===== src/rtl/sample_iter_if.sv =====
// Upstream (R13) and downstream (R14) signal bundle of the sample iterator.
// master = triangle source / sample consumer side, slave = the iterator.
interface sample_iter_if #(
  parameter int SIGFIG = 24,
  parameter int VERTS  = 3,
  parameter int AXIS   = 3
);
  logic [VERTS*AXIS*SIGFIG-1:0] tri_R13S;
  logic [4*SIGFIG-1:0]          box_R13S;
  logic                         validTri_R13H;
  logic [3:0]                   subSample_RnnnnU;
  logic                         stall_R14H;
  logic                         halt_RnnnnL;
  logic [VERTS*AXIS*SIGFIG-1:0] tri_R14S;
  logic [2*SIGFIG-1:0]          sample_R14S;
  logic                         validSamp_R14H;
  logic                         lastSamp_R14H;

  modport master (
    output tri_R13S, box_R13S, validTri_R13H, subSample_RnnnnU, stall_R14H,
    input  halt_RnnnnL, tri_R14S, sample_R14S, validSamp_R14H, lastSamp_R14H
  );

  modport slave (
    input  tri_R13S, box_R13S, validTri_R13H, subSample_RnnnnU, stall_R14H,
    output halt_RnnnnL, tri_R14S, sample_R14S, validSamp_R14H, lastSamp_R14H
  );
endinterface


===== src/rtl/sample_iter.sv =====
// Sample iterator: walks every sample position of a pixel-aligned bounding box
// in raster order (x fastest) at the selected subsample step, one per cycle.
module sample_iter #(
  parameter int SIGFIG = 24,
  parameter int RADIX  = 10,
  parameter int VERTS  = 3,
  parameter int AXIS   = 3
) (
  input logic           clk,
  input logic           rst_n,
  sample_iter_if.slave  bus
);
  localparam int TW = VERTS*AXIS*SIGFIG;

  typedef enum logic {WAIT, TEST} state_t;
  typedef logic signed [SIGFIG:0]   wide_t;
  typedef logic signed [SIGFIG-1:0] coord_t;

  state_t          state, state_nx;
  logic [TW-1:0]   tri_q, tri_nx;
  coord_t          x_q, x_nx, y_q, y_nx;
  coord_t          llx_q, llx_nx, urx_q, urx_nx, ury_q, ury_nx;
  wide_t           step_q, step_nx, step_sel;
  wide_t           x_adv, y_adv;
  coord_t          in_llx, in_lly, in_urx, in_ury;
  logic            degenerate;

  assign in_llx = bus.box_R13S[0*SIGFIG +: SIGFIG];
  assign in_lly = bus.box_R13S[1*SIGFIG +: SIGFIG];
  assign in_urx = bus.box_R13S[2*SIGFIG +: SIGFIG];
  assign in_ury = bus.box_R13S[3*SIGFIG +: SIGFIG];

  assign degenerate = (in_llx > in_urx) || (in_lly > in_ury);

  always_comb begin
    case (bus.subSample_RnnnnU)
      4'b0100: step_sel = wide_t'(1 << (RADIX-1));
      4'b0010: step_sel = wide_t'(1 << (RADIX-2));
      4'b0001: step_sel = wide_t'(1 << (RADIX-3));
      default: step_sel = wide_t'(1 << RADIX);
    endcase
  end

  // One extra bit keeps x+step / y+step from wrapping near the coordinate limit.
  assign x_adv = wide_t'({x_q[SIGFIG-1], x_q}) + step_q;
  assign y_adv = wide_t'({y_q[SIGFIG-1], y_q}) + step_q;

  always_ff @(posedge clk or negedge rst_n) begin
    if (!rst_n) begin
      state  <= WAIT;
      tri_q  <= '0;
      x_q    <= '0;
      y_q    <= '0;
      llx_q  <= '0;
      urx_q  <= '0;
      ury_q  <= '0;
      step_q <= '0;
    end else begin
      state  <= state_nx;
      tri_q  <= tri_nx;
      x_q    <= x_nx;
      y_q    <= y_nx;
      llx_q  <= llx_nx;
      urx_q  <= urx_nx;
      ury_q  <= ury_nx;
      step_q <= step_nx;
    end
  end

  always_comb begin
    state_nx = state;
    tri_nx   = tri_q;
    x_nx     = x_q;
    y_nx     = y_q;
    llx_nx   = llx_q;
    urx_nx   = urx_q;
    ury_nx   = ury_q;
    step_nx  = step_q;
    case (state)
      WAIT: begin
        if (bus.validTri_R13H && !degenerate) begin
          tri_nx   = bus.tri_R13S;
          llx_nx   = in_llx;
          urx_nx   = in_urx;
          ury_nx   = in_ury;
          step_nx  = step_sel;
          x_nx     = in_llx;
          y_nx     = in_lly;
          state_nx = TEST;
        end
      end
      TEST: begin
        if (!bus.stall_R14H) begin
          if (x_adv <= wide_t'({urx_q[SIGFIG-1], urx_q})) begin
            x_nx = x_adv[SIGFIG-1:0];
          end else begin
            x_nx = llx_q;
            y_nx = y_adv[SIGFIG-1:0];
            if (y_adv > wide_t'({ury_q[SIGFIG-1], ury_q}))
              state_nx = WAIT;
          end
        end
      end
      default: state_nx = WAIT;
    endcase
  end

  assign bus.halt_RnnnnL    = (state == WAIT);
  assign bus.validSamp_R14H = (state == TEST);
  assign bus.tri_R14S       = tri_q;
  assign bus.sample_R14S    = {y_q, x_q};
  assign bus.lastSamp_R14H  = (state == TEST)
                            && (x_adv > wide_t'({urx_q[SIGFIG-1], urx_q}))
                            && (y_adv > wide_t'({ury_q[SIGFIG-1], ury_q}));
endmodule


===== src/flat_wrapper.sv =====
// flat-port wrapper written by rule: the top's interface ports become plain ports
module sample_iter_flat 
#(
  parameter int SIGFIG = 24,
  parameter int RADIX  = 10,
  parameter int VERTS  = 3,
  parameter int AXIS   = 3
)
  (clk, rst_n, bus_tri_R13S, bus_box_R13S, bus_validTri_R13H, bus_subSample_RnnnnU, bus_stall_R14H, bus_halt_RnnnnL, bus_tri_R14S, bus_sample_R14S, bus_validSamp_R14H, bus_lastSamp_R14H);
  sample_iter_if #(.SIGFIG(SIGFIG), .VERTS(VERTS), .AXIS(AXIS)) bus_i ();
  input logic clk;
  input logic rst_n;
  input wire logic [$bits(bus_i.tri_R13S)-1:0] bus_tri_R13S;
  input wire logic [$bits(bus_i.box_R13S)-1:0] bus_box_R13S;
  input wire logic [$bits(bus_i.validTri_R13H)-1:0] bus_validTri_R13H;
  input wire logic [$bits(bus_i.subSample_RnnnnU)-1:0] bus_subSample_RnnnnU;
  input wire logic [$bits(bus_i.stall_R14H)-1:0] bus_stall_R14H;
  output wire logic [$bits(bus_i.halt_RnnnnL)-1:0] bus_halt_RnnnnL;
  output wire logic [$bits(bus_i.tri_R14S)-1:0] bus_tri_R14S;
  output wire logic [$bits(bus_i.sample_R14S)-1:0] bus_sample_R14S;
  output wire logic [$bits(bus_i.validSamp_R14H)-1:0] bus_validSamp_R14H;
  output wire logic [$bits(bus_i.lastSamp_R14H)-1:0] bus_lastSamp_R14H;
  assign bus_i.tri_R13S = bus_tri_R13S;
  assign bus_i.box_R13S = bus_box_R13S;
  assign bus_i.validTri_R13H = bus_validTri_R13H;
  assign bus_i.subSample_RnnnnU = bus_subSample_RnnnnU;
  assign bus_i.stall_R14H = bus_stall_R14H;
  assign bus_halt_RnnnnL = bus_i.halt_RnnnnL;
  assign bus_tri_R14S = bus_i.tri_R14S;
  assign bus_sample_R14S = bus_i.sample_R14S;
  assign bus_validSamp_R14H = bus_i.validSamp_R14H;
  assign bus_lastSamp_R14H = bus_i.lastSamp_R14H;
  sample_iter #(.SIGFIG(SIGFIG), .RADIX(RADIX), .VERTS(VERTS), .AXIS(AXIS)) u_core (.clk(clk), .rst_n(rst_n), .bus(bus_i));
endmodule

===== config.mk =====
export PLATFORM = asap7
export DESIGN_NAME = sample_iter_flat
export DESIGN_NICKNAME = d
export VERILOG_FILES = /design/src/rtl/sample_iter_if.sv /design/src/rtl/sample_iter.sv /design/src/flat_wrapper.sv
export SDC_FILE = /design/constraint.sdc
export NUM_CORES = 1
export LEC_CHECK = 0
export BUFFER_PORTS_ARGS = -buffer_cell BUFx4_ASAP7_75t_R
export CORE_ASPECT_RATIO = 0.9
export CORE_MARGIN = 1
export CORE_UTILIZATION = 50
export CORNER = BC
export CTS_CLUSTER_SIZE = 28
export DETAILED_ROUTE_END_ITERATION = 8
export PLACE_DENSITY = 0.77
export SLEW_MARGIN = 5
export SYNTH_ARGS = -nofsm -noshare
export SYNTH_HDL_FRONTEND = slang
export SYNTH_SLANG_ARGS = --single-unit

===== constraint.sdc =====
# times in ps, capacitances in fF
create_clock -name clk -period 1090 [get_ports clk]
set_clock_uncertainty 15 [all_clocks]
set_input_delay 163.5 -clock clk [delete_from_list [all_inputs] [get_ports clk]]
set_output_delay 163.5 -clock clk [all_outputs]
set_load 0.5 [all_outputs]

===== asap7_excerpts/config.mk =====
# Some lines of asap7/config.mk
# The design's config.mk overrides what is set with ?=.
export DONT_USE_CELLS          = *x1p*_ASAP7* *xp*_ASAP7*
export DONT_USE_CELLS          += SDF* ICG*
export PLACE_DENSITY ?= 0.60
export MIN_ROUTING_LAYER       ?= M2
export MIN_CLK_ROUTING_LAYER   ?= M4
export MAX_ROUTING_LAYER       ?= M7

===== asap7_excerpts/tech.lef =====
# Some lines of asap7/lef/asap7_tech_1x_201209.lef
LAYER M2
  TYPE ROUTING ;
  DIRECTION HORIZONTAL ;
  WIDTH 0.018 ;
  PITCH 0.045 0.036 ;
END M2
LAYER M3
  TYPE ROUTING ;
  DIRECTION VERTICAL ;
  PITCH 0.036 ;
  WIDTH 0.018 ;
END M3
LAYER M4
  TYPE ROUTING ;
  DIRECTION HORIZONTAL ;
  PITCH 0.048 ;
  WIDTH 0.024 ;
END M4
LAYER M5
  TYPE ROUTING ;
  DIRECTION VERTICAL ;
  PITCH 0.048 ;
  WIDTH 0.024 ;
END M5
LAYER M6
  TYPE ROUTING ;
  DIRECTION HORIZONTAL ;
  PITCH 0.064 ;
  WIDTH 0.032 ;
END M6
LAYER M7
  TYPE ROUTING ;
  DIRECTION VERTICAL ;
  PITCH 0.064 ;
  WIDTH 0.032 ;
  TYPE ROUTING ;
  DIRECTION VERTICAL ;
END M7
# Some lines of asap7/lef/asap7sc7p5t_28_R_1x_220121a.lef
SITE asap7sc7p5t
  CLASS CORE ;
  SIZE 0.054 BY 0.270 ;
END asap7sc7p5t

===== asap7_excerpts/setRC.tcl =====
# Some lines of asap7/setRC.tcl
# kohm/um and fF/um, for estimates until the routed wires are extracted.
set_layer_rc -layer M2 -resistance 4.62311E-02 -capacitance 1.84542E-01
set_layer_rc -layer M3 -resistance 3.63251E-02 -capacitance 1.53955E-01
set_layer_rc -layer M4 -resistance 2.03083E-02 -capacitance 1.89434E-01
set_layer_rc -layer M5 -resistance 1.93005E-02 -capacitance 1.71593E-01
set_layer_rc -layer M6 -resistance 1.18619E-02 -capacitance 1.76146E-01
set_layer_rc -layer M7 -resistance 1.25311E-02 -capacitance 1.47030E-01
set_wire_rc -signal -resistance 3.23151E-02 -capacitance 1.73323E-01
set_wire_rc -clock -resistance 5.13971E-02 -capacitance 1.44549E-01

===== asap7_excerpts/cells.lib =====
/* Parts of the Liberty data used for synthesis and timing (excerpt, values as in the source). It
   holds, for a selection of cell families, the type with the most instances after synthesis (run
   1). Some cells of the worst setup path after layout (run 1) are included. Some of that path's
   arcs have their delay table, with only the index points near the path's slews and loads. Of an
   arc's conditions, only those that set its delay on the path are kept. Units and nominal
   conditions, the same in each file, are given once. Everything else is left out. */
/* asap7/lib/NLDM/asap7sc7p5t_AO_RVT_FF_nldm_211120.lib.gz */
library (asap7sc7p5t_AO_RVT_FF_nldm_211120) {
  delay_model : table_lookup;
  capacitive_load_unit (1,ff);
  leakage_power_unit : "1pW";
  time_unit : "1ps";
  voltage_unit : "1V";
  nom_temperature : 0;
  nom_voltage : 0.77;
  operating_conditions (PVT_0P77V_0C) {
    process : 1;
    temperature : 0;
    voltage : 0.77;
  }
  lu_table_template (delay_template_7x7_x1) {
    variable_1 : input_net_transition;
    variable_2 : total_output_net_capacitance;
  }
  cell (AO21x1_ASAP7_75t_R) {
    area : 0.08748;
    leakage_power () {
      value : 82.0151;
    }
    pin (Y) {
      direction : output;
      function : "(A1 * A2) + (B)";
    }
    pin (A1) {
      direction : input;
      capacitance : 0.620008;
    }
    pin (A2) {
      direction : input;
      capacitance : 0.634173;
    }
    pin (B) {
      direction : input;
      capacitance : 0.634463;
    }
  }
  cell (AOI211x1_ASAP7_75t_R) {
    area : 0.17496;
    pin (Y) {
      direction : output;
      function : "(!A1 * !B * !C) + (!A2 * !B * !C)";
      timing () {
        related_pin : "A2";
        timing_sense : negative_unate;
        timing_type : combinational;
        cell_fall (delay_template_7x7_x1) {
          index_1 ("10, 20");
          index_2 ("5.76, 11.52, 23.04, 46.08");
          values ( \
            "33.5663, 56.4637, 102.451, 194.296", \
            "36.5249, 59.4617, 105.434, 197.262" \
          );
        }
      }
    }
    pin (A1) {
      direction : input;
      capacitance : 0.91577;
    }
    pin (A2) {
      direction : input;
      capacitance : 0.997;
    }
    pin (B) {
      direction : input;
      capacitance : 0.975073;
    }
    pin (C) {
      direction : input;
      capacitance : 1.05968;
    }
  }
}
/* asap7/lib/NLDM/asap7sc7p5t_INVBUF_RVT_FF_nldm_220122.lib.gz */
library (asap7sc7p5t_INVBUF_RVT_FF_nldm_211120) {
  lu_table_template (delay_template_7x7_x1) {
    variable_1 : input_net_transition;
    variable_2 : total_output_net_capacitance;
  }
  cell (INVx1_ASAP7_75t_R) {
    area : 0.04374;
    leakage_power () {
      value : 32.6162;
    }
    pin (Y) {
      direction : output;
      function : "!A";
      timing () {
        related_pin : "A";
        timing_sense : negative_unate;
        timing_type : combinational;
        cell_fall (delay_template_7x7_x1) {
          index_1 ("5, 10");
          index_2 ("1.44, 2.88, 5.76");
          values ( \
            "6.37879, 9.72935, 16.3992", \
            "7.93671, 11.3697, 17.9746" \
          );
        }
      }
    }
    pin (A) {
      direction : input;
      capacitance : 0.683716;
    }
  }
}
/* asap7/lib/NLDM/asap7sc7p5t_OA_RVT_FF_nldm_211120.lib.gz */
library (asap7sc7p5t_OA_RVT_FF_nldm_211120) {
  cell (OA21x2_ASAP7_75t_R) {
    area : 0.10206;
    leakage_power () {
      value : 118.393;
    }
    pin (Y) {
      direction : output;
      function : "(A1 * B) + (A2 * B)";
    }
    pin (A1) {
      direction : input;
      capacitance : 0.618357;
    }
    pin (A2) {
      direction : input;
      capacitance : 0.64849;
    }
    pin (B) {
      direction : input;
      capacitance : 0.636321;
    }
  }
}
/* asap7/lib/NLDM/asap7sc7p5t_SIMPLE_RVT_FF_nldm_211120.lib.gz */
library (asap7sc7p5t_SIMPLE_RVT_FF_nldm_250407) {
  lu_table_template (delay_template_7x7) {
    variable_1 : input_net_transition;
    variable_2 : total_output_net_capacitance;
  }
  cell (AND2x2_ASAP7_75t_R) {
    area : 0.08748;
    cell_leakage_power : 91.3895;
    leakage_power () {
      value : 91.3895;
    }
    pin (Y) {
      direction : output;
      function : "(A * B)";
    }
    pin (A) {
      direction : input;
      capacitance : 0.565527;
    }
    pin (B) {
      direction : input;
      capacitance : 0.577011;
    }
  }
  cell (AND3x2_ASAP7_75t_R) {
    area : 0.10206;
    pin (Y) {
      direction : output;
      function : "(A * B * C)";
      timing () {
        related_pin : "B";
        timing_sense : positive_unate;
        timing_type : combinational;
        cell_fall (delay_template_7x7) {
          index_1 ("20, 40, 80");
          index_2 ("11.52, 23.04");
          values ( \
            "30.0643, 43.5342", \
            "34.7546, 48.2212", \
            "41.1527, 54.6565" \
          );
        }
      }
    }
    pin (A) {
      direction : input;
      capacitance : 0.654126;
    }
    pin (B) {
      direction : input;
      capacitance : 0.612335;
    }
    pin (C) {
      direction : input;
      capacitance : 0.645518;
    }
  }
  cell (FAx1_ASAP7_75t_R) {
    area : 0.20412;
    pin (CON) {
      direction : output;
      function : "(!A * !B) + (!A * !CI) + (!B * !CI)";
      timing () {
        related_pin : "CI";
        timing_sense : negative_unate;
        timing_type : combinational;
        when : "(!A * B)";
        cell_rise (delay_template_7x7) {
          index_1 ("10, 20");
          index_2 ("2.88, 5.76");
          values ( \
            "26.4331, 41.4159", \
            "29.5052, 44.5427" \
          );
        }
      }
    }
    pin (SN) {
      direction : output;
      function : "(A * B * !CI) + (A * !B * CI) + (!A * B * CI) + (!A * !B * !CI)";
    }
    pin (A) {
      direction : input;
      capacitance : 2.04328;
    }
    pin (B) {
      direction : input;
      capacitance : 2.24198;
    }
    pin (CI) {
      direction : input;
      capacitance : 1.65129;
    }
  }
}
/* asap7/lib/NLDM/asap7sc7p5t_SEQ_RVT_FF_nldm_220123.lib */
library (asap7sc7p5t_SEQ_RVT_FF_nldm_220123) {
  cell (DFFASRHQNx1_ASAP7_75t_R) {
    area : 0.37908;
    leakage_power () {
      value : 190.671;
    }
    pin (QN) {
      direction : output;
      function : "IQN";
    }
    pin (CLK) {
      direction : input;
      capacitance : 0.503152;
    }
    pin (D) {
      direction : input;
      capacitance : 0.623429;
    }
    pin (RESETN) {
      direction : input;
      capacitance : 0.802909;
    }
    pin (SETN) {
      direction : input;
      capacitance : 1.16446;
    }
    ff (IQN,IQNN) {
      clear : "!SETN";
      clocked_on : "CLK";
      next_state : "!D";
      preset : "!RESETN";
    }
  }
}

# [Word level (Yosys, flattened, before mapping)]
# Cells that the tools add are included.
[op_classes] order_cmp=5 add_sub_neg=2 n_eq_ne=6 bitwise_logic=1 n_mux=14 reduce_logical=8
[ops] op="$mux W24" n=6
[ops] op="$pmux W24 S2" n=2
[ops] op="$add A24 B25 Y25" n=2
[ops] op="$gt A25 B24 Y1" n=2
[ops] op="$gt A24 B24 Y1" n=2
[ops] op="$pmux W11 S3" n=1
[ops] op="$le A25 B24 Y1" n=1
[ops] op="$eq A4 B1 Y1 const B" n=1
[ops] op="$eq A4 B2 Y1 const B" n=1
[ops] op="$eq A4 B3 Y1 const B" n=1
[ops] op="$mux W1" n=4
[ops] op="$ne A2 B2 Y1 const B" n=2
[ops] op="$reduce_and A2 Y1" n=2
[ops] op="$logic_and A1 B1 Y1" n=3
[ops] op="$reduce_and A3 Y1" n=1
[ops] op="$ne A2 B1 Y1 const B" n=1
[ops] op="$pmux W1 S2" n=1
[ops] op="$logic_not A1 Y1" n=1
[ops] op="$logic_or A1 B1 Y1" n=1
[ops] op="$not A1 Y1" n=1
[totals] regBits=362 elab_cells=44 out_inout_bits=267 in_bits=320

# [Depth between registers and ports, before layout]
# Gate-level depths: netlist (run 1).
[logic_depth] word_depth=6 depth_mapped=18 ltp_nobuf=14

# [Least setup slack after synthesis (run 1)]
# Ideal clock, no wire load.
[synth_timing] path_type="flip-flop to output port" start="register u_core.step_q[7]" end="output bus_lastSamp_R14H" path_slack_ps=505.3 path_buffers=3 t_required_ps=911.5 path_stages_with_launch=17 t_arrival_ps=406.2 cell_sequence="DFFASRHQNx1 -> BUFx2 -> OR2x2 -> INVx1 -> FAx1 -> OA22x2 -> AOI211x1 -> BUFx3 -> AND5x1 -> AOI21x1 -> AND2x2 -> OR5x1 -> MAJx2 -> AO211x2 -> AND3x2 -> BUFx2 -> AND2x2"
[synth_between] elab_chain_cells=4 word_cells_on_any_way=6 classes_between="add/sub (2); order compare (2); reduce/logical (2)"
[synth_rtl] element="start: declaration" line_no="sample_iter.sv:23" source="wide_t step_q, step_nx, step_sel;"
[synth_rtl] element="start signal: assignment" line_no="sample_iter.sv:66" source="step_q <= step_nx;"
[synth_rtl] element="$add A24 B25 Y25" line_no="sample_iter.sv:45" source="assign x_adv = wide_t'({x_q[SIGFIG-1], x_q}) + step_q;"
[synth_rtl] element="$gt A25 B24 Y1" line_no="sample_iter.sv:113" source="&& (x_adv > wide_t'({urx_q[SIGFIG-1], urx_q}))"
[synth_rtl] element="$logic_and A1 B1 Y1" line_no="sample_iter.sv:113"
[synth_rtl] element="$logic_and A1 B1 Y1 (*)" line_no="sample_iter.sv:114" source="&& (y_adv > wide_t'({ury_q[SIGFIG-1], ury_q}));"
[synth_rtl] element="end: declaration" line_no="flat_wrapper.sv:22" source="output wire logic [$bits(bus_i.lastSamp_R14H)-1:0] bus_lastSamp_R14H;"
# Mark *: on every way between the ends. The rest lies on a longest branch, timed or not.

# [Worst setup path in the final report (run 1)]
# Ends and elaborated chain as after synthesis.

# [The excerpt's cells in the synthesized netlist (run 1)]
[synth_cell_usage] cell_type="INVx1" n=380 total_area_um2=16.621
[synth_cell_usage] cell_type="AO21x1" n=348 total_area_um2=30.443
[synth_cell_usage] cell_type="DFFASRHQNx1" n=341 total_area_um2=129.266
[synth_cell_usage] cell_type="AND2x2" n=276 total_area_um2=24.144
[synth_cell_usage] cell_type="OA21x2" n=103 total_area_um2=10.512
[synth_cell_usage] cell_type="AOI211x1" n=6 total_area_um2=1.050
[synth_cell_usage] cell_type="FAx1" n=3 total_area_um2=0.612
[synth_cell_usage] cell_type="AND3x2" n=1 total_area_um2=0.102
[synth_cell_usage] cell_type="other types (35)" n=627 total_area_um2=69.897
[synth_cell_usage] cell_type="total" n=2085 total_area_um2=282.648

# [Worst setup path after layout (run 1), arc by arc]
# With extracted wires. A load is pins plus wire; the timer also models wire resistance, so a delay can differ from the table's value at that load.
[layout_launch] path_type="flip-flop to output port" launch_clock_arrival_ps=70.5
[layout_arcs] cell_type="DFFASRHQNx1" arc="CLK->QN" edge_in_out="rise->rise" input_wire_delay_ps=0.0 in_slew_ps=13.9 load_fF=7.68 arc_delay_ps=63.7 out_arrival_ps=134.2
[layout_arcs] cell_type="OR2x2" arc="B->Y" edge_in_out="rise->rise" input_wire_delay_ps=0.6 in_slew_ps=56.6 load_fF=1.65 arc_delay_ps=24.1 out_arrival_ps=158.9
[layout_arcs] cell_type="INVx1" arc="A->Y" edge_in_out="rise->fall" input_wire_delay_ps=0.1 in_slew_ps=9.8 load_fF=1.69 arc_delay_ps=8.4 out_arrival_ps=167.4
[layout_arcs] cell_type="FAx1" arc="CI->CON" edge_in_out="fall->rise" input_wire_delay_ps=0.1 in_slew_ps=10.9 load_fF=3.85 arc_delay_ps=31.6 out_arrival_ps=199.1
[layout_arcs] cell_type="OA22x2" arc="B2->Y" edge_in_out="rise->rise" input_wire_delay_ps=0.4 in_slew_ps=59.5 load_fF=3.99 arc_delay_ps=28.0 out_arrival_ps=227.6
[layout_arcs] cell_type="AOI211x1" arc="A2->Y" edge_in_out="rise->fall" input_wire_delay_ps=0.5 in_slew_ps=17.7 load_fF=15.49 arc_delay_ps=72.8 out_arrival_ps=300.9
[layout_arcs] cell_type="NAND2x1" arc="A->Y" edge_in_out="fall->rise" input_wire_delay_ps=4.2 in_slew_ps=154.4 load_fF=5.46 arc_delay_ps=58.4 out_arrival_ps=363.5
[layout_arcs] cell_type="AOI21x1" arc="A1->Y" edge_in_out="rise->fall" input_wire_delay_ps=0.4 in_slew_ps=68.7 load_fF=0.82 arc_delay_ps=14.6 out_arrival_ps=378.5
[layout_arcs] cell_type="OR4x1" arc="A->Y" edge_in_out="fall->fall" input_wire_delay_ps=0.1 in_slew_ps=18.4 load_fF=2.61 arc_delay_ps=31.6 out_arrival_ps=410.1
[layout_arcs] cell_type="OR5x1" arc="A->Y" edge_in_out="fall->fall" input_wire_delay_ps=0.2 in_slew_ps=20.0 load_fF=2.38 arc_delay_ps=34.6 out_arrival_ps=445.0
[layout_arcs] cell_type="MAJx2" arc="C->Y" edge_in_out="fall->fall" input_wire_delay_ps=0.4 in_slew_ps=20.7 load_fF=1.80 arc_delay_ps=24.0 out_arrival_ps=469.4
[layout_arcs] cell_type="AO211x2" arc="A2->Y" edge_in_out="fall->fall" input_wire_delay_ps=0.1 in_slew_ps=10.3 load_fF=7.93 arc_delay_ps=26.1 out_arrival_ps=495.6
[layout_arcs] cell_type="AND3x2" arc="B->Y" edge_in_out="fall->fall" input_wire_delay_ps=1.3 in_slew_ps=26.9 load_fF=22.14 arc_delay_ps=39.8 out_arrival_ps=536.8
[layout_arcs] cell_type="AND2x2" arc="A->Y" edge_in_out="fall->fall" input_wire_delay_ps=1.0 in_slew_ps=65.9 load_fF=1.71 arc_delay_ps=30.3 out_arrival_ps=568.0
[layout_arcs] cell_type="BUFx4" arc="A->Y" edge_in_out="fall->fall" input_wire_delay_ps=0.4 in_slew_ps=10.0 load_fF=0.68 arc_delay_ps=18.5 out_arrival_ps=586.9
[layout_capture] t_arrival_ps=587.0 t_required_ps=911.5 path_slack_ps=324.5

==> impl_metrics.toml, run 1 <==
[outcome]
status = "complete, no violations"

[drt]
m4_length_um = 1131
wl_m2_um = 2523
viasPerCell = 7.193
drc = 0
top_layer_used = "M7"
drtPass1Iterations = 5
wire_per_inst_um = 2.427
ant_nets = 0
initialDrtViolationCount = 585
dr_wl_m3_um = 3372
drt-total-wl_um = 7563
dr_total_vias = 22412

[setup_path]
cp_slowest_cell = "AOI211x1"
r2r_end = "u_core.y_q[21]"
timing.rr.start = "u_core.step_q[7]"
critPathLaunch = "u_core.step_q[7]"
critPathMaxStageDelay_ps = 73
r2r_slack_ps = 413
cpLargestDelayFamily = "simple AND/OR/NAND/NOR gates"
required_ps = 912
start_kind = "register"
cp_num_cells = 14
cp_data_arrival_time_ps = 587
critPathMaxFanout = 26
path_buf_inv = 2
crit_type = "reg -> out"
r2r_cells = 14
cp_cell_sequence = "OR2x2 > INVx1 > FAx1 > OA22x2 > AOI211x1 > NAND2x1 > AOI21x1 > OR4x1 > OR5x1 > MAJx2 > AO211x2 > AND3x2 > AND2x2 > BUFx4"
worstSetupEndpointType = "output port"
crit_end = "bus_lastSamp_R14H"

[cells_and_area]
fin_cells = 3116
diodes = 0
final_area_um2 = 363.4
fill_cells = 2968
area_growth_pct = 28.56
multiInputGateArea_um2 = 128.6
finalNetCount = 3260
regArea_um2 = 129.3
drive_above_1_share = 0.4034
final_core_util = 0.6485

[grt]
overflow = 0
grtUsageTotal = 0.1326
grt_pass1_wl_um = 11380
grt_pass1_vias = 20416
grt_max_degree = 132

[yosys]
synth-seq-cells = 341
synth_ff_type = "DFFASRHQNx1"
synth.cell_area_um2 = 282.6
ys_seq_area_frac = 0.4573
ys_warn_count = 1
avgSynthCellArea_um2 = 0.1356
synth_cell_type_count = 43
netlist_instances = 2085
async_flop_share = 1.000

[sta]
clock.fmax_mhz = 1306
setup_tns_ps = 0
setup_slack_ps = 324.5
final.min_clock_period_ps = 765.5
setup_viol = 0
fin_crit_sh = 0.7023
rsz0062_at_grt = "false"
whs_ps = 28.65
worst_pin_slew_ps = 318.2
drv_slew = 0
finalHoldViolCount = 0
maxSlewHeadroom = 0.005588

[cts]
cts_buffers = 19
path_clk_slew_ps = 14
cts-root-buf = "BUFx8"
clockBufferDepth = 3
clkSinkCount = 341
cts-resized-gates = 0
clk_latency_ps = 73
postCtsSetupRepairBufs = 0
ctsHoldBuffers = 0
h-tree-depth = 1
cts_tree = "done"

[power]
power.leakage_nw = 192.2
pwr-share-comb = 0.562
powerDensity_nw_per_um2 = 8404
clock_power_share = 0.118
internal_power_mw = 2.032
switchingPower_mw = 1.022
power.total_mw = 3.054
seq_power_share = 0.320
p_sw_frac = 0.3346
peakVddDrop_mv = 3.827

[die]
die_w_um = 27.06
dieArea_um2 = 664.5
coreArea_um2 = 560.3
floorplan.die.height_um = 24.56
ios = 587
initial_core_util = 0.5045
row_count = 83

[placed_design]
dp_hpwl_um = 5800
gp_congestion = 0.5994
place_inst = 3081
pre_cts_ws_ps = 403.4
port_buffers = 586
dpl_cell_area_um2 = 355.2

[worst_hold_path]
min_path_type = "reg -> reg"

[flow_run]
drv_cap = 0
[flip-flops by register name, indices dropped and copies added, names as in the netlist]
register / flops
u_core.step_q: 4
u_core.llx_q: 24
u_core.x_q: 24
u_core.bus.tri_R14S: 216
u_core.bus.validSamp_R14H: 1
u_core.ury_q: 24
u_core.y_q: 24
u_core.urx_q: 24
[synth_stat cells (all sizes together) (17+ instances only)]
cell type    n  area, µm²
OR2         23      2.012
AND3        32      2.814
NOR2        54      4.724
DFFASRHQN  341      129.3
BUF        105      8.077
OA211       27      3.149
MAJ         20      2.624
OA21       103      10.51
XNOR2       61      9.798
AO22        21      2.756
OR3         33      2.887
AND2       276      24.14
AO21       349      30.55
INV        380      16.62
NAND2       78      6.823
AO221       17      2.479
[worst register-to-register path, delay by kind of cell (launching register included)]
kind	cells	stage delay (ps)
AOI/OAI and AO/OA	6	249
DFF	1	64
adders and majority gates	2	56
buffers and inverters	1	9
and+or+nand+nor	5	267
[layout by cell type, fill, tap and decap left out, types with 6 or more instances in the layout]
| master | n |
|---|---|
| AO211x2 | 7 |
| OR5x1 | 10 |
| TIEHIx1 | 341 |
| OR2x2 | 23 |
| AO221x1 | 17 |
| OA211x2 | 27 |
| OA22x2 | 8 |
| BUFx6f | 6 |
| BUFx16f | 17 |
| XNOR2x2 | 60 |
| AO21x1 | 348 |
| OA21x2 | 103 |
| AND3x1 | 31 |
| OR3x1 | 33 |
| AO32x1 | 15 |
| BUFx4 | 585 |
| OAI21x1 | 16 |
| DFFASRHQNx1 | 341 |
| AO22x1 | 21 |
| AOI211x1 | 6 |
| NAND2x1 | 78 |
| AND5x1 | 12 |
| AO31x2 | 6 |
| OR4x1 | 12 |
| AND2x2 | 276 |
| AND4x1 | 14 |
| MAJx2 | 20 |
| AO222x2 | 6 |
| NOR2x1 | 54 |
| INVx1 | 379 |
| AOI21x1 | 14 |
| XOR2x2 | 14 |
[area by class of cell]
class	instances	share of cell area
Multi-Input combinational cell	1258	0.3540
Tap cell	166	0.01332
Tie cell	341	0.04105
Clock buffer	26	0.01946
Inverter	380	0.04582
Clock inverter	8	0.002046
Timing Repair Buffer	596	0.1686
Sequential cell	341	0.3557
[power groups by stage]
stage          clock network [mW]  logic, mW  registers [mW]
4_1_cts                     0.364       1.71           0.975
6_report                    0.361       1.72           0.976
2_1_floorplan                   0       1.25           0.935
3_5_place_dp                    0       1.71           0.986
3_3_place_gp                    0       1.69           0.982
5_1_grt                     0.376       1.78           0.988
[cell families (layout without fill, tap and decap cells)]
family / count (synthesis) / after routing / synth area share
XOR/XNOR: 75 / 75 / 0.04261
AO/OA/AOI/OAI: 610 / 610 / 0.2256
AND/OR/NAND/NOR: 550 / 550 / 0.1754
other: 1 / 341 / 0.0001548
flip-flops: 341 / 341 / 0.4573
buffers and inverters: 485 / 1010 / 0.08738
adder cells (fa/ha/maj): 23 / 23 / 0.01145
[per-layer routing]
layer	track usage	vias up
M7	0	-
M1	-	8134
M5	0.05276	14
M2	0.2972	12122
M3	0.2461	1695
M4	0.06328	439
M6	0	8
[how the worst min path moves through the flow]
stage	cells past startpoint	to	slack, ps	from
final	1	u_core.y_q[9]	29	u_core.y_q[9]
after global routing	1	u_core.y_q[9]	30	u_core.y_q[9]
after CTS	1	u_core.y_q[9]	28	u_core.y_q[9]
after detailed placement	1	u_core.y_q[9]	28	u_core.y_q[9]
after global placement	1	u_core.y_q[9]	27	u_core.y_q[9]
after floorplan	1	u_core.y_q[9]	25	u_core.y_q[9]
No activity file was read; power rests on OpenSTA's default activity.
==> inputs of run 2 (changes only) <==
--- a/config.mk
+++ b/config.mk
@@ -8,11 +8,11 @@
 export BUFFER_PORTS_ARGS = -buffer_cell BUFx4_ASAP7_75t_R
 export CORE_ASPECT_RATIO = 0.9
 export CORE_MARGIN = 1
-export CORE_UTILIZATION = 50
+export CORE_UTILIZATION = 49
 export CORNER = BC
 export CTS_CLUSTER_SIZE = 28
 export DETAILED_ROUTE_END_ITERATION = 8
-export PLACE_DENSITY = 0.77
+export PLACE_DENSITY = 0.79
 export SLEW_MARGIN = 5
 export SYNTH_ARGS = -nofsm -noshare
 export SYNTH_HDL_FRONTEND = slang
==> constraint.sdc (replaced) <==
# times in ps, capacitances in fF
create_clock -name clk -period 640 [get_ports clk]
set_clock_uncertainty 15 [all_clocks]
set_input_delay 96 -clock clk [delete_from_list [all_inputs] [get_ports clk]]
set_output_delay 96 -clock clk [all_outputs]
set_load 0.5 [all_outputs]
==> impl_metrics.toml, run 2 (same netlist as run 1, synthesis figures left out) <==
[setup_path]
timing.rr.start = "u_core.step_q[8]"
cpLargestDelayFamily = "simple AND/OR/NAND/NOR gates"
cp_data_arrival_time_ps = 510
required_ps = 529
critPathMaxStageDelay_ps = 62
critPathMaxFanout = 26
crit_type = "reg -> out"
cp_slowest_cell = "DFFASRHQNx1"
worstSetupEndpointType = "output port"
cp_cell_sequence = "INVx1 > FAx1 > OA22x2 > AOI211x1 > BUFx3 > AO32x1 > XNOR2x1 > OR4x1 > OR5x1 > MAJx2 > AO211x2 > AND3x4 > AND2x2 > BUFx4"
start_kind = "register"
critPathLaunch = "u_core.step_q[8]"
path_buf_inv = 3

[placed_design]
dp_hpwl_um = 5799
gp_congestion = 0.5991
place_inst = 3136
port_buffers = 586
pre_cts_ws_ps = 73.54

[die]
die_w_um = 27.32
coreArea_um2 = 573.2
row_count = 84
dieArea_um2 = 677.0
initial_core_util = 0.4931
ios = 587
floorplan.die.height_um = 24.78

[sta]
drv_slew = 0
final.min_clock_period_ps = 621.5
clock.fmax_mhz = 1609
finalHoldViolCount = 0
setup_viol = 0
worst_pin_slew_ps = 270.6
setup_tns_ps = 0
rsz0062_at_grt = "false"
maxSlewHeadroom = 0.1543
setup_slack_ps = 18.50
fin_crit_sh = 0.9711

[outcome]
status = "complete, no violations"

[drt]
dr_total_vias = 22276
initialDrtViolationCount = 622
viasPerCell = 7.018
drt-total-wl_um = 7487
wire_per_inst_um = 2.359
wl_m2_um = 2394
ant_nets = 0
dr_wl_m3_um = 3444
drtPass1Iterations = 4
m4_length_um = 1091
drc = 0

[cts]
path_clk_slew_ps = 15
clkSinkCount = 341
h-tree-depth = 1
clk_latency_ps = 70
cts_buffers = 19
cts_tree = "done"
cts-root-buf = "BUFx8"
clockBufferDepth = 3
ctsHoldBuffers = 0

[cells_and_area]
final_cell_mix = "BUFx4 (585), INVx1 (379), AO21x1 (348), DFFASRHQNx1 (341), TIEHIx1 (341)"
area_growth_pct = 29.75
largest_reg_flops = 216
final_common_cell = "BUFx4"
fill_cells = 2909
drive_above_1_share = 0.4060
diodes = 0
finalNetCount = 3274
fin_cells = 3174

[flow_run]
drv_cap = 0

[grt]
grt_max_degree = 152
busiest_layer = "M2"
grt_pass1_vias = 20451
overflow = 0
use_m4 = 0.05180
use_m2 = 0.2845
grtUsagem3 = 0.2507
grt_pass1_wl_um = 11260
grtUsageTotal = 0.1293

[worst_hold_path]
min_path_type = "in -> async"

[power]
peakVddDrop_mv = 4.006
power.total_mw = 5.221
power.leakage_nw = 194.8
powerDensity_nw_per_um2 = 14240
## run 2: cell count changes in the layout (fill, tap and decap cells not counted), sizes merged
cell	before	now
BUF	622	638
CKINVDC	0	1
INV	388	384
## run 2: worst paths after layout
check / endpoint / slack, ps / cells after the start
min in group clk: u_core.bus.tri_R14S[198] / 28 / 2
max in group asynchronous: u_core.y_q[6] / 425 / 2
max: bus_lastSamp_R14H / 19 / 14
max reg2reg: u_core.y_q[21] / 130 / 14
min reg2reg: u_core.y_q[9] / 29 / 1
min: u_core.bus.tri_R14S[187] / 7 / 1
## run 2: metrics by stage
stage / hold slack, ps / utilization / instance area (µm²)
detailed placement: 28.21 / 0.6238 / 357.5
floorplan: 25.12 / - / 297.5
finish: 6.766 / 0.6399 / 366.7
global route: 1.519 / 0.6399 / 366.7
CTS: 8.616 / 0.6383 / 365.8
global placement: 26.78 / 0.6238 / 357.5
## run 2: cell type report
class / count / area, µm² / share of cell area
Sequential cell: 341 / 129.3 / 0.3525
Multi-Input combinational cell: 1258 / 128.7 / 0.3510
Timing Repair Buffer: 610 / 62.83 / 0.1713
Inverter: 380 / 16.65 / 0.04540
Tie cell: 341 / 14.92 / 0.04067
Clock buffer: 28 / 7.523 / 0.02051
Tap cell: 211 / 6.153 / 0.01678
Clock inverter: 5 / 0.6707 / 0.001829
## run 2: layer usage
metal  up-vias  part of all wire
M7           -                 0
M6           0                 0
M5           2             0.074
M4         449              0.15
M3        1772              0.46
M2       11893              0.32
M1        8160                 -
## run 2: what timing repair did
item,CTS,global route
gates cloned,0,0
gates resized for setup,0,1
setup buffers,1,2
setup endpoints to repair,1,1
## run 2: worst reg2reg max path: stages (launching register included)
cell and delay, ps:
DFFASRHQNx1 62, INVx1 18, FAx1 37, OA22x2 28
AOI211x1 15, BUFx3 27, AO32x1 36, XNOR2x1 21
OR4x1 28, OR5x1 37, MAJx2 24, AO21x1 19
AO21x1 21, NAND2x1 61, AO222x2 43
## run 2: power breakdown
group / internal, mW / switching [mW] / leakage [nW]
logic: 1.76 / 1.18 / 148
clock network: 0.336 / 0.293 / 7.78
registers: 1.38 / 0.269 / 39.3
total: 3.48 / 1.74 / 195
==> inputs of run 3 (changes only) <==
--- a/config.mk
+++ b/config.mk
@@ -8,11 +8,11 @@
 export BUFFER_PORTS_ARGS = -buffer_cell BUFx4_ASAP7_75t_R
 export CORE_ASPECT_RATIO = 0.9
 export CORE_MARGIN = 1
-export CORE_UTILIZATION = 49
+export CORE_UTILIZATION = 48
 export CORNER = BC
 export CTS_CLUSTER_SIZE = 28
 export DETAILED_ROUTE_END_ITERATION = 8
-export PLACE_DENSITY = 0.79
+export PLACE_DENSITY = 0.77
 export SLEW_MARGIN = 5
 export SYNTH_ARGS = -nofsm -noshare
 export SYNTH_HDL_FRONTEND = slang
==> impl_metrics.toml, run 3 (same netlist as run 1, synthesis figures left out) <==
[outcome]
status = "complete, but fails checks"
violations = "slew limit"

[setup_path]
worstSetupEndpointType = "output port"
critPathMaxFanout = 10
cp_data_arrival_time_ps = 501
crit_type = "reg -> out"
required_ps = 529
start_kind = "register"

[die]
initial_core_util = 0.4879
floorplan.die.height_um = 25.02
row_count = 84
dieArea_um2 = 690.0
die_w_um = 27.58
ios = 587
coreArea_um2 = 579.3

[grt]
grt_pass1_wl_um = 11370
grtUsageTotal = 0.1274
grt_pass1_vias = 20862
grt_max_degree = 127
overflow = 0

[worst_hold_path]
min_path_type = "in -> async"

[power]
peakVddDrop_mv = 4.304
powerDensity_nw_per_um2 = 14190
power.leakage_nw = 193.2

[cells_and_area]
fin_cells = 3173
final_cell_mix = "BUFx4 (585), INVx1 (379), AO21x1 (348), DFFASRHQNx1 (341), TIEHIx1 (341)"
final_common_cell = "BUFx4"
finalNetCount = 3273
area_growth_pct = 29.35
drive_above_1_share = 0.4058
fill_cells = 2989
largest_reg_flops = 216
diodes = 0

[cts]
ctsHoldBuffers = 0
clockBufferDepth = 3
h-tree-depth = 1
cts-root-buf = "BUFx8"
clkSinkCount = 341
clk_latency_ps = 69
path_clk_slew_ps = 15
cts-resized-gates = 0
cts_buffers = 19
cts_tree = "done"
postCtsSetupRepairBufs = 0

[sta]
maxSlewHeadroom = -0.02884
whs_ps = 8.742
drv_slew = 16
fin_crit_sh = 0.9562
clock.fmax_mhz = 1634
setup_viol = 0
final.min_clock_period_ps = 612.0
setup_tns_ps = 0
worst_pin_slew_ps = 329.2
finalHoldViolCount = 0
rsz0062_at_grt = "false"

[placed_design]
gp_congestion = 0.5978
place_inst = 3137
dp_hpwl_um = 5857
port_buffers = 586

[drt]
initialDrtViolationCount = 687
drc = 0
dr_total_vias = 22407
drt-total-wl_um = 7548
drtPass1Iterations = 4
m4_length_um = 1048
wl_m2_um = 2452
wire_per_inst_um = 2.379
ant_nets = 0
dr_wl_m3_um = 3466
viasPerCell = 7.062

[flow_run]
drv_cap = 0
==> run 3: cell count changes in the layout (fill, tap and decap cells not counted) <==
| cell | before | now |
|---|---|---|
| AND3x2 | 0 | 1 |
| BUFx2 | 0 | 1 |
| AND3x4 | 1 | 0 |
| BUFx12 | 5 | 4 |
| BUFx16f | 18 | 17 |
| INVx3 | 3 | 5 |
| INVx5 | 2 | 5 |
| CKINVDCx5p33 | 1 | 0 |
| BUFx8 | 7 | 3 |
==> run 3: area by class of cell <==
type                            count  area, µm²  share of cell area
Inverter                          380      16.65             0.04554
Multi-Input combinational cell   1258      128.6              0.3519
Tap cell                          211      6.153             0.01683
Timing Repair Buffer              609      62.50              0.1710
Sequential cell                   341      129.3              0.3536
Clock buffer                       24      6.663             0.01823
Clock inverter                      9     0.8019            0.002193
Tie cell                          341      14.92             0.04080
==> run 3: power by group <==
part	switching [mW]	internal [mW]
logic	1.18	1.76
clock network	0.293	0.303
registers	0.266	1.38
total	1.74	3.45
==> run 3: per-stage QoR <==
step / utilization / setup slack [ps] / total power [mW] / cell area [µm²]
finish: 0.6311 / 28.01 / 5.188 / 365.6
global route: 0.6311 / 12.55 / 5.350 / 365.6
CTS: 0.6302 / 8.437 / 5.189 / 365.1
detailed placement: 0.6174 / 80.96 / 4.593 / 357.6
global placement: 0.6174 / 89.50 / 4.554 / 357.6
floorplan: - / 122.8 / 3.717 / 297.5
==> run 3: worst max-delay path, stage by stage (launching register included) <==
cell and delay, ps:
DFFASRHQNx1 64, OR2x2 24, INVx1 8, FAx1 33, AO21x2 30, AOI211x1 26
BUFx3 28, AO21x1 26, AND3x1 20, OR4x1 32, OR5x1 34, MAJx2 24
AO211x2 26, AND3x2 19, AND2x2 15, BUFx4 18
==> run 3: path summary, 6_finish.rpt <==
path                                         from                        to  slack, ps  depth (start not counted)
worst max-delay path             u_core.step_q[7]         bus_lastSamp_R14H         28                         15
worst min-delay path                        rst_n  u_core.bus.tri_R14S[115]          9                          1
worst max register to register   u_core.step_q[7]            u_core.y_q[21]        118                         15
worst min register to register      u_core.y_q[9]             u_core.y_q[9]         28                          1
max in group asynchronous                   rst_n           u_core.llx_q[3]        392                          3
min in group clk                bus_tri_R13S[166]  u_core.bus.tri_R14S[166]         27                          2
==> run 3: metal layers <==
metal,global-route usage,share of wire,up-vias
M1,-,-,8160
M2,0.2820,0.32,12002
M3,0.2501,0.46,1787
M4,0.04637,0.14,454
M5,0.04999,0.077,4
M6,0,0,0
M7,0,0,-
